### config.mk
export PLATFORM = ihp-sg13g2
export DESIGN_NAME = seq_101_rr_scheduler
export DESIGN_NICKNAME = d
export VERILOG_FILES = /design/src/rtl/seq_101_rr_scheduler.sv
export SDC_FILE = /design/constraint.sdc
export NUM_CORES = 1
export LEC_CHECK = 0
export BUFFER_PORTS_ARGS = -buffer_cell sg13g2_buf_2
export CORE_MARGIN = 20
export CORE_UTILIZATION = 45
export CTS_BUF_LIST = sg13g2_buf_2
export DETAILED_ROUTE_END_ITERATION = 10
export MAX_ROUTING_LAYER = Metal4
export PLACE_DENSITY_LB_ADDON = 0.2
export SYNTH_ARGS = -nofsm -noshare
export SYNTH_HDL_FRONTEND = slang
export SYNTH_SLANG_ARGS = --single-unit
export TNS_END_PERCENT = 30
### constraint.sdc
create_clock -name Clk -period 2.5 [get_ports Clk]
set_clock_uncertainty 0.2 [all_clocks]
set_input_delay 0 -clock Clk [delete_from_list [all_inputs] [get_ports Clk]]
set_output_delay 0 -clock Clk [all_outputs]
set_load 0.02 [all_outputs]
### src/rtl/seq_101_rr_scheduler.sv
// Round-robin scheduler that shares one external Moore "101" detector between two word requesters.
// Each granted word is shifted MSB-first into the detector, and its z pulses are counted into a result.
module seq_101_rr_scheduler #(
  parameter int unsigned WIDTH = 8,
  parameter int unsigned CNT_W = 4
) (
  input  logic             Clk,
  input  logic             Reset,
  input  logic [1:0]       req_valid,
  input  logic [WIDTH-1:0] req_data0,
  input  logic [WIDTH-1:0] req_data1,
  output logic [1:0]       req_ready,
  output logic             w_out,
  output logic             det_rst_n,
  input  logic             z_in,
  output logic             res_valid,
  output logic             res_chan,
  output logic [CNT_W-1:0] res_count,
  input  logic             res_ready
);

  localparam int unsigned IDX_W = (WIDTH > 1) ? $clog2(WIDTH) : 1;

  typedef enum logic [1:0] {
    IDLE   = 2'd0,
    SHIFT  = 2'd1,
    DRAIN  = 2'd2,
    RESULT = 2'd3
  } state_t;

  state_t           state;
  logic             rr_last;
  logic [WIDTH-1:0] sreg;
  logic [IDX_W-1:0] idx;
  logic [CNT_W-1:0] count;
  logic [CNT_W-1:0] count_inc;
  logic             xfer;
  logic             gnt_chan;
  logic [WIDTH-1:0] gnt_data;

  // Grant prefers the channel that did not win last; only offered while idle.
  always_comb begin
    req_ready = 2'b00;
    if (state == IDLE) begin
      if (rr_last) begin
        if (req_valid[0])      req_ready = 2'b01;
        else if (req_valid[1]) req_ready = 2'b10;
      end else begin
        if (req_valid[1])      req_ready = 2'b10;
        else if (req_valid[0]) req_ready = 2'b01;
      end
    end
  end

  assign xfer     = |(req_ready & req_valid);
  assign gnt_chan = req_ready[1];
  assign gnt_data = gnt_chan ? req_data1 : req_data0;

  // Saturating add of the detector output.
  assign count_inc = (z_in && (count != {CNT_W{1'b1}})) ? count + CNT_W'(1) : count;

  always_ff @(posedge Clk or negedge Reset) begin
    if (!Reset) begin
      state     <= IDLE;
      rr_last   <= 1'b1;
      sreg      <= '0;
      idx       <= '0;
      count     <= '0;
      w_out     <= 1'b0;
      det_rst_n <= 1'b0;
      res_valid <= 1'b0;
      res_chan  <= 1'b0;
      res_count <= '0;
    end else begin
      case (state)
        IDLE: begin
          if (xfer) begin
            sreg      <= gnt_data;
            w_out     <= gnt_data[WIDTH-1];
            det_rst_n <= 1'b1;
            rr_last   <= gnt_chan;
            count     <= '0;
            idx       <= '0;
            state     <= SHIFT;
          end
        end
        SHIFT: begin
          // z during bit 0 still reflects the freshly released detector, so it is skipped.
          if (idx != '0) count <= count_inc;
          if (idx == IDX_W'(WIDTH - 1)) begin
            w_out <= 1'b0;
            state <= DRAIN;
          end else begin
            w_out <= sreg[WIDTH-2];
            sreg  <= {sreg[WIDTH-2:0], 1'b0};
            idx   <= idx + IDX_W'(1);
          end
        end
        DRAIN: begin
          res_count <= count_inc;
          res_chan  <= rr_last;
          res_valid <= 1'b1;
          det_rst_n <= 1'b0;
          w_out     <= 1'b0;
          state     <= RESULT;
        end
        RESULT: begin
          if (res_ready) begin
            res_valid <= 1'b0;
            state     <= IDLE;
          end
        end
        default: state <= IDLE;
      endcase
    end
  end

endmodule

==> qor.csv, run 1 <==
stage,metric,value,unit
status,status,finished clean,
floorplanning,die area,12700,um2
critical_path,critical path's slowest cell,dlygate4sd3_1,
logic_synthesis,cell count after synthesis,148,
place,Cell Count Post-Placement,182,
critical_path,CP max stage delay,0.39,ns
global_routing,initial antenna violation count,0,
timing,Hold WS,0.09680,ns
logic_synthesis,Unique masters post-synth,24,
layout,Fill cells,278,
power_and_ir_drop,combinational share of power,35.4,%
detailed_routing,1st-pass router iterations,4,
timing,RSZ-0062 raised after global routing,false,
detailed_routing,number of vias per cell,6.033,
timing,Final TNS setup,0,ns
layout,ratio of cells with drive above 1 in the final layout,18.96,%
detailed_routing,DRC violations left,0,
place,HPWL after DPL,3.603,mm
timing,minimum clock period,1.730,ns
clock_tree,CTS Buf Count,5,
timing,f_max,0.5780,GHz
power_and_ir_drop,Max VDD drop,6.890,mV
clock_tree,clk sinks,25,
clock_tree,Root Buffer,buf_2,
critical_path,crit path launch type,flop,
logic_synthesis,syn_area_per_cell,16.07,um2
timing,Max Slew Vio Count,0,
critical_path,critical path class,flop to flop,
clock_tree,Longest Clk Path Bufs,2,
floorplanning,TAP cells,0,
run,Max-Cap Viols,0,
logic_synthesis,syn nets,170,
logic_synthesis,Ys Warns,1,
detailed_routing,Starting DRT DRC Count,96,
timing,"Hold Vio Cnt, Final",0,
floorplanning,Rows,18,
layout,"Cell Count, Final, Fillers Out",211,
place,number of port buffers,31,
power_and_ir_drop,net switching fraction of the power,30.57,%
timing,Worst slew margin,89.16,%
logic_synthesis,"area leader, netlist",dfrbpq_1,
power_and_ir_drop,Reg power frac,55.6,%
critical_path,data required time of the critical path,2.38,ns
clock_tree,"Gates resized, CTS repair",0,
logic_synthesis,ranking of synthesized cells by area,"dfrbpq_1 51%, a22oi_1 5.0%, a221oi_1 4.3%",
logic_synthesis,"flops & latches, synth",25,
power_and_ir_drop,total power,1490,uW
critical_path,CP Max Fanout,7,
critical_path,CP Cell Sequence,nor2_2 > nand3_1 > buf_1 > a22oi_1 > dlygate4sd3_1 > a221oi_1,
logic_synthesis,Most used DFF post-synth,dfrbpq_1,
critical_path,Worst Setup End Kind,flop,
power_and_ir_drop,Pint,1034,uW
detailed_routing,wire per inst,24.02,um
place,Placer Congestion,0.5773,
floorplanning,die height,112.7,um
global_routing,pin count of the biggest net entering global routing,9,
layout,ant diodes,0,
global_routing,vias in the first global route,1284,
layout,area grow syn2layout,28.83,%
floorplanning,IO Pins,32,
timing,crit share post-route,69.21,%
hold_path,worst min-delay path class,flop to flop,
floorplanning,core area,4932,um2
critical_path,crit path DAT,1.61,ns
floorplanning,Starting Density,48.23,%
timing,Slew @ Worst Pin,0.2717,ns
global_routing,Global Route Usage Sum,8.156,%
logic_synthesis,sequential area share after synthesis,51.50,%
clock_tree,htree depth,2,
global_routing,Overflow after GRT,0,
timing,max-fanout violation count,0,
clock_tree,Worst-path clk slew,0.08,ns
detailed_routing,routed wire length,5.068,mm
floorplanning,die width,112.7,um
power_and_ir_drop,Net Sw Power,455.4,uW
global_routing,first-pass GRT wire length,8.193,mm
detailed_routing,DR vias,1273,
power_and_ir_drop,clock power share,9.0,%
clock_tree,CTS tree,built,
logic_synthesis,Synth top area share,51.50,%
power_and_ir_drop,P per Cell Area,486.1,nW/um2
layout,nets,232,
clock_tree,worst skew pair latency,0.20,ns
power_and_ir_drop,Pleak,0.1333,uW
layout,FF+latch area,1225,um2
logic_synthesis,Post-Syn Area,2379,um2
timing,"Setup violations, final",0,
detailed_routing,number of routed nets with antenna violations,0,
layout,Multi-input gate area,990.7,um2
registers in the layout (all words and copies together), names as in the netlist:
signal     flops
state          2
det_rst_n      1
w_out          1
res_count      4
count          4
sreg           7
idx            3
res_chan       1
res_valid      1
rr_last        1
synth_stat cells (2+ instances only):
master,count
nand2_1,9
a221oi_1,7
nand3_1,4
a21oi_1,9
and2_1,10
nor2_1,5
buf_1,3
o21ai_1,11
buf_4,3
nor2b_1,3
nand2b_1,7
a21o_1,4
a22oi_1,11
inv_1,18
mux2_1,2
nor3_1,10
dfrbpq_1,25
path summary, 6_finish.rpt:
check,depth (start not counted),endpoint,start,slack (ns)
max,6,sreg[4],state[0],0.77
min,2,res_count[0],res_count[0],0.1
max reg2reg,6,sreg[4],state[0],0.77
min in group asynchronous,2,idx[2],Reset,0.13
min reg2reg,2,res_count[0],res_count[0],0.1
max in group asynchronous,3,sreg[0],Reset,1.67
worst max-delay path, delay by kind of cell (launching register included):
family	cells	cell delay, ns
compound gates	2	0.20
simple gates	2	0.38
buf+inv	2	0.57
flops	1	0.26
power by group through the flow:
| stage | logic (uW) | registers, uW | clock network [uW] |
|---|---|---|---|
| after floorplan | 322 | 857 | 0 |
| after global placement | 468 | 831 | 0 |
| after detailed placement | 480 | 840 | 0 |
| after CTS | 524 | 828 | 137 |
| after global routing | 585 | 839 | 153 |
| final | 527 | 828 | 134 |
kinds of logic after synthesis:
group	synth area share [%]
AOI/OAI and AO/OA	19.06
buffers and inverters	6.866
DFF	51.50
muxes	2.365
and+or+nand+nor	20.22
layout by cell type, fill, tap and decap left out:
cell type,synthesis,final
a221oi_1,7,7
buf_2,0,36
nand2_1,9,9
nor2_2,1,1
nor3_1,10,10
and2_1,10,10
nor2b_2,1,1
a21o_1,4,4
and3_1,1,1
mux2_2,1,1
or2_1,1,1
nor2_1,5,5
inv_1,18,21
nand2b_2,1,1
o21ai_1,11,11
dfrbpq_1,25,25
nand2b_1,7,7
dlygate4sd3_1,0,21
mux2_1,2,2
nor2b_1,3,3
nand3_1,4,4
a22oi_1,11,11
a21oi_1,9,9
nand4_1,1,1
buf_1,3,9
layout make-up:
cell class	instances	share of cell area [%]
inverters	18	3.197
clock buffers	5	1.480
repair buffers	61	22.50
multi-input cells	99	32.33
flip-flops and latches	25	39.96
clock inverters	3	0.5329
stage by stage:
step	instance area [um2]	util [%]	setup slack, ns
2_1_floorplan	2379	-	1.389
3_3_place_gp	2660	53.94	1.191
3_5_place_dp	2660	53.94	1.128
4_1_cts	3065	62.14	0.8172
5_1_grt	3065	62.14	0.6843
6_report	3065	62.14	0.7698
layer usage:
| layer | global-route usage (%) | routed length (um) | up-vias |
|---|---|---|---|
| Metal1 | - | - | 658 |
| Metal2 | 16.42 | 2891 | 576 |
| Metal3 | 8.075 | 1959 | 39 |
| Metal4 | 0 | 217 | 0 |
| Metal5 | - | 0 | - |
what timing repair did:
action                                  in CTS  in global routing
hold buffers                                21                  0
endpoints found under the hold margin       21                  0
setup buffers                                0                  0
endpoints found under the setup margin       0                  0
Note: power is estimated with default switching activity, not from simulation.
==> run 2, diff against run 1 <==
- clock period: 2.5 -> 1.6 ns (I/O delays scaled with it)
==> run 2 against run 1 <==
Effect of this change: wire length is 0.91% lower; utilization is 1.1 points higher; cell count rose by 2.8%; sequential share of layout area shrank 0.67 points; critical endpoint is now sreg[0].
==> qor.csv, run 2 (synthesized netlist as in run 1, its figures left out) <==
stage,metric,value,unit,change
critical_path,critical path's slowest cell,dlygate4sd3_1,,
global_routing,first-pass GRT wire length,8.244,mm,+0.62%
layout,ratio of cells with drive above 1 in the final layout,18.43,%,-0.52 points
place,HPWL after DPL,3.668,mm,+1.8%
floorplanning,die area,12700,um2,unchanged
detailed_routing,DR vias,1280,,+0.55%
clock_tree,Longest Clk Path Bufs,2,,unchanged
layout,"Cell Count, Final, Fillers Out",217,,+2.8%
global_routing,vias in the first global route,1355,,+5.5%
clock_tree,CTS Buf Count,5,,unchanged
clock_tree,htree depth,2,,unchanged
critical_path,data required time of the critical path,1.51,ns,-0.87 ns
timing,Max Slew Vio Count,0,,unchanged
detailed_routing,DRC violations left,0,,unchanged
layout,area grow syn2layout,31.05,%,
layout,max reg flops,7,,unchanged
power_and_ir_drop,Max VDD drop,7.493,mV,+8.7%
floorplanning,Rows,18,,unchanged
layout,"commonest non-fill, non-tap cell in the layout",buf_2,,
place,DP Area,2667,um2,+0.27%
timing,minimum clock period,1.512,ns,-0.2178 ns
run,Max-Cap Viols,0,,unchanged
layout,Top reg by flops,sreg,,
floorplanning,die height,112.7,um,unchanged
layout,Final Cell Area,3117,um2,+1.7%
timing,crit share post-route,94.52,%,+25 points
layout,FF+latch area,1225,um2,unchanged
floorplanning,die width,112.7,um,unchanged
detailed_routing,Starting DRT DRC Count,71,,-26%
detailed_routing,Metal2 WL,2.746,mm,-5.0%
floorplanning,core area,4932,um2,unchanged
clock_tree,Root Buffer,buf_2,,
clock_tree,CTS tree,built,,
critical_path,Worst Setup End Kind,flop,,
global_routing,Global Route Usage Sum,8.133,%,-0.023 points
clock_tree,"Gates resized, CTS repair",0,,unchanged
detailed_routing,1st-pass router iterations,4,,unchanged
critical_path,CP Max Fanout,7,,unchanged
layout,most frequent cells in the layout,"36 x buf_2, 25 x dfrbpq_1, 22 x dlygate4sd3_1",,
floorplanning,TAP cells,0,,unchanged
timing,Final TNS setup,0,ns,unchanged
power_and_ir_drop,P per Cell Area,749.1,nW/um2,+54%
status,status,finished clean,,
detailed_routing,routed wire length,5.022,mm,-0.91%
critical_path,critical path class,flop to flop,,
clock_tree,Worst-path clk slew,0.08,ns,about the same
timing,f_max,0.6612,GHz,+14%
layout,leading registers by flop count,"sreg: 7 flops, count: 4 flops, res_count: 4 flops",,
critical_path,CP Cell Sequence,nand2b_2 > nand3_1 > mux2_2 > dlygate4sd3_1 > mux2_1,,
hold_path,worst min-delay path class,flop to flop,,
clock_tree,worst skew pair latency,0.21,ns,about the same
detailed_routing,Metal4 wire len,160,um,-26%
layout,Multi-input gate area,990.7,um2,unchanged
detailed_routing,wire per inst,23.14,um,-3.6%
global_routing,pin count of the biggest net entering global routing,9,,unchanged
layout,Fill cells,262,,-5.8%
global_routing,Overflow after GRT,0,,unchanged
timing,Slew @ Worst Pin,0.2505,ns,-0.02123 ns
layout,ant diodes,0,,unchanged
place,Placer Congestion,0.5781,,+0.14%
detailed_routing,number of routed nets with antenna violations,0,,unchanged
power_and_ir_drop,Pleak,0.1323,uW,-0.76%
critical_path,CP max stage delay,0.38,ns,about the same
clock_tree,clk sinks,25,,unchanged
global_routing,initial antenna violation count,0,,unchanged
timing,Worst slew margin,90.01,%,+0.85 points
timing,"Hold Vio Cnt, Final",0,,unchanged
place,Cell Count Post-Placement,183,,+0.55%
timing,max-fanout violation count,0,,unchanged
critical_path,crit path launch type,flop,,
detailed_routing,number of vias per cell,5.899,,-2.2%
timing,RSZ-0062 raised after global routing,false,,
timing,"Setup violations, final",0,,unchanged
layout,nets,238,,+2.6%
detailed_routing,routed wl Metal3,2.115,mm,+8.0%
floorplanning,IO Pins,32,,unchanged
place,number of port buffers,31,,unchanged
critical_path,crit path DAT,1.42,ns,-0.19 ns
floorplanning,Starting Density,48.23,%,unchanged
run 2: routing by layer:
layer | up-vias | GRT usage (%) | part of all wire (%)
Metal1 | 668 | - | -
Metal4 | 0 | 0 | 3.2
Metal2 | 573 | 15.30 | 55
Metal5 | - | - | 0
Metal3 | 39 | 8.851 | 42
run 2: path summary, 6_finish.rpt:
kind                         startpoint           end  slack, ns  depth (start not counted)
setup / recovery                rr_last       sreg[0]       0.09                          5
hold / removal             res_count[0]  res_count[0]        0.1                          2
setup reg to reg                rr_last       sreg[0]       0.09                          5
hold reg to reg            res_count[0]  res_count[0]        0.1                          2
max in group asynchronous         Reset      res_chan       0.74                          3
min in group asynchronous         Reset  res_count[2]       0.16                          2
run 2: area by class of cell:
class                           instances  area share, %
Clock inverter                          3         0.5239
Timing Repair Buffer                   67          23.81
Multi-Input combinational cell         99          31.78
Sequential cell                        25          39.29
Inverter                               18          3.143
Clock buffer                            5          1.455
run 2: where the power goes:
part	internal (uW)	switching, uW
combinational	377	452
sequential	1180	121
clock	68.7	139
total	1620	711
run 2: worst max-delay path: cells and delay by family (launching register included):
kind	cells	cell delay (ns)
flip-flops	1	0.24
AND/OR/NAND/NOR	2	0.30
multiplexers	2	0.28
buffers and inverters	1	0.38
run 2: timing repair:
| item | in CTS | in global routing |
|---|---|---|
| hold endpoints to repair | 23 | 0 |
| endpoints found under the setup margin | 0 | 1 |
| hold buffers | 22 | 0 |
| setup buffers | 0 | 4 |
run 2: per-stage QoR:
| stage | worst slack, ns | util (%) | hold WS, ns | total power (uW) |
|---|---|---|---|---|
| final | 0.08766 | 63.21 | 0.09515 | 2335 |
| after global placement | 0.3798 | 54.08 | 0.01096 | 2045 |
| after CTS | 0.02019 | 62.62 | 0.09783 | 2328 |
| after floorplan | 0.4895 | - | -0.1030 | 1843 |
| after detailed placement | 0.2880 | 54.08 | 0.01174 | 2078 |
| after global routing | 0.001761 | 63.21 | 0.1187 | 2478 |
==> run 3, diff against run 2 <==
- CORE_UTILIZATION: 45 -> 40
- CTS_BUF_LIST: sg13g2_buf_2 -> unset
==> run 3 against run 2 <==
Effect of this change: first-iteration DRC count fell by 7.0%; count of clock-buffer cells in the layout did not move; sequential power barely moved; wire length fell by 1.3%; fmax rose by 1.6%; combinational power fell by 2%; largest cell class unchanged; register-to-register slack improved by 0.02 ns; worst hold slack barely moved; flip-flop and latch count did not move; critical path depth did not move; power rose by 1.7%; setup slack improved by 0.024 ns.
==> qor.csv, run 3 (synthesized netlist as in run 1, its figures left out) <==
stage,metric,value,unit,change
global_routing,Overflow after GRT,0,,unchanged
layout,area grow syn2layout,31.27,%,
clock_tree,clk sinks,25,,unchanged
floorplanning,die height,117.1,um,+3.9%
status,status,finished clean,,
detailed_routing,number of routed nets with antenna violations,0,,unchanged
critical_path,data required time of the critical path,1.48,ns,-0.03 ns
global_routing,initial antenna violation count,0,,unchanged
timing,crit share post-route,93.02,%,-1.5 points
layout,Top reg by flops,sreg,,
layout,max reg flops,7,,unchanged
detailed_routing,number of vias per cell,5.884,,-0.25%
detailed_routing,routed wire length,4.959,mm,-1.3%
critical_path,Worst Setup End Kind,flop,,
power_and_ir_drop,Pleak,0.1690,uW,+28%
clock_tree,worst skew pair latency,0.20,ns,about the same
timing,Worst slew margin,87.59,%,-2.4 points
layout,ratio of cells with drive above 1 in the final layout,19.07,%,+0.64 points
floorplanning,Rows,19,,+1
detailed_routing,1st-pass router iterations,4,,unchanged
timing,minimum clock period,1.488,ns,-0.02401 ns
timing,"Setup violations, final",0,,unchanged
global_routing,grt Metal3 use,7.374,%,-1.5 points
place,Placer Congestion,0.5783,,about the same
floorplanning,die width,117.1,um,+3.9%
critical_path,critical path class,flop to flop,,
place,number of port buffers,31,,unchanged
clock_tree,"Gates resized, CTS repair",0,,unchanged
clock_tree,Worst-path clk slew,0.05,ns,-0.03 ns
place,HPWL after DPL,3.673,mm,+0.16%
global_routing,first-pass GRT wire length,7.790,mm,-5.5%
clock_tree,htree depth,2,,unchanged
global_routing,Global Route Usage Sum,7.080,%,-1.1 points
floorplanning,die area,13720,um2,+8.0%
timing,Slew @ Worst Pin,0.3112,ns,+0.06069 ns
detailed_routing,DRC violations left,0,,unchanged
run,Max-Cap Viols,0,,unchanged
detailed_routing,DR vias,1265,,-1.2%
timing,Final TNS setup,0,ns,unchanged
global_routing,Metal2 Use GR,13.77,%,-1.5 points
detailed_routing,Starting DRT DRC Count,66,,-7.0%
power_and_ir_drop,total power,2374,uW,+1.7%
layout,"commonest non-fill, non-tap cell in the layout",buf_2,,
floorplanning,IO Pins,32,,unchanged
critical_path,crit path launch type,flop,,
global_routing,pin count of the biggest net entering global routing,9,,unchanged
global_routing,vias in the first global route,1269,,-6.3%
clock_tree,Root Buffer,buf_4,,
timing,f_max,0.6719,GHz,+1.6%
timing,Max Slew Vio Count,0,,unchanged
floorplanning,core area,5516,um2,+12%
hold_path,worst min-delay path class,flop to flop,,
power_and_ir_drop,Max VDD drop,5.463,mV,-27%
floorplanning,TAP cells,0,,unchanged
clock_tree,CTS tree,built,,
clock_tree,CTS Buf Count,5,,unchanged
clock_tree,Longest Clk Path Bufs,2,,unchanged
timing,RSZ-0062 raised after global routing,false,,
global_routing,most used routing layer,Metal2,,
floorplanning,Starting Density,43.12,%,-5.1 points
timing,max-fanout violation count,0,,unchanged
critical_path,crit path DAT,1.37,ns,-0.05 ns
detailed_routing,wire per inst,23.07,um,-0.34%
power_and_ir_drop,P per Cell Area,760.3,nW/um2,+1.5%
layout,nets,236,,-0.84%
global_routing,Metal4 usage,0,%,unchanged
layout,leading registers by flop count,"sreg: 7 flops, count: 4 flops, res_count: 4 flops",,
layout,most frequent cells in the layout,"32 x buf_2, 25 x dfrbpq_1, 21 x inv_1, 21 x dlygate4sd3_1, 12 x buf_1",,
layout,ant diodes,0,,unchanged
critical_path,CP Max Fanout,7,,unchanged
timing,"Hold Vio Cnt, Final",0,,unchanged
run 3: cell count changes in the layout (fill, tap and decap cells not counted), sizes merged:
cell and change:
buf -1, dlygate4sd3 -1
run 3: critical path, stage by stage (launching register included):
cell and delay, ns:
dfrbpq_1 0.24, nor2_2 0.15, nand3_1 0.14, mux2_2 0.17, mux2_1 0.11, dlygate4sd3_1 0.37
run 3: metal layers:
layer   share of wire, %  routed length, um
Metal2                58               2854
Metal3                40               1988
Metal5                 0                  0
Metal4               2.3                116
run 3: worst paths after layout:
path                       cells past startpoint   endpoint  slack (ns)      from
hold reg to reg                                2   res_chan         0.1  res_chan
min in group asynchronous                      2   count[0]        0.21     Reset
setup reg to reg                               5    sreg[0]        0.11  state[0]
hold / removal                                 2   res_chan         0.1  res_chan
setup / recovery                               5    sreg[0]        0.11  state[0]
max in group asynchronous                      3  det_rst_n        0.71     Reset
run 3: what timing repair did:
item | 4_1_cts | 5_1_grt
hold buffers | 21 | 0
endpoints found under the hold margin | 24 | 0
endpoints found under the setup margin | 0 | 1
setup buffers | 0 | 3
run 3: area by class of cell:
cell class	instances	area, um2
fill	308	2393
sequential	25	1225
multi-input combinational	99	990.7
timing repair buffer	65	720.3
inverter	18	97.98
clock buffer	5	72.58
clock inverter	3	16.33
run 3: report_power, final:
group / total (uW) / switching (uW) / internal [uW]
combinational: 811 / 445 / 365
clock: 264 / 142 / 121
sequential: 1300 / 115 / 1180
total: 2370 / 702 / 1670
run 3: metrics by stage:
stage / utilization (%) / area (um2) / hold slack [ns] / setup WS (ns) / cells
after detailed placement: 48.39 / 2669 / 0.009681 / 0.2445 / 183
final: 56.61 / 3123 / 0.09530 / 0.1117 / 215
after global routing: 56.61 / 3123 / 0.1235 / 0.01583 / 215
after floorplan: - / 2379 / -0.1030 / 0.4895 / 148
after CTS: 56.22 / 3101 / 0.09918 / 0.01259 / 212
after global placement: 48.39 / 2669 / 0.01082 / 0.3039 / 183
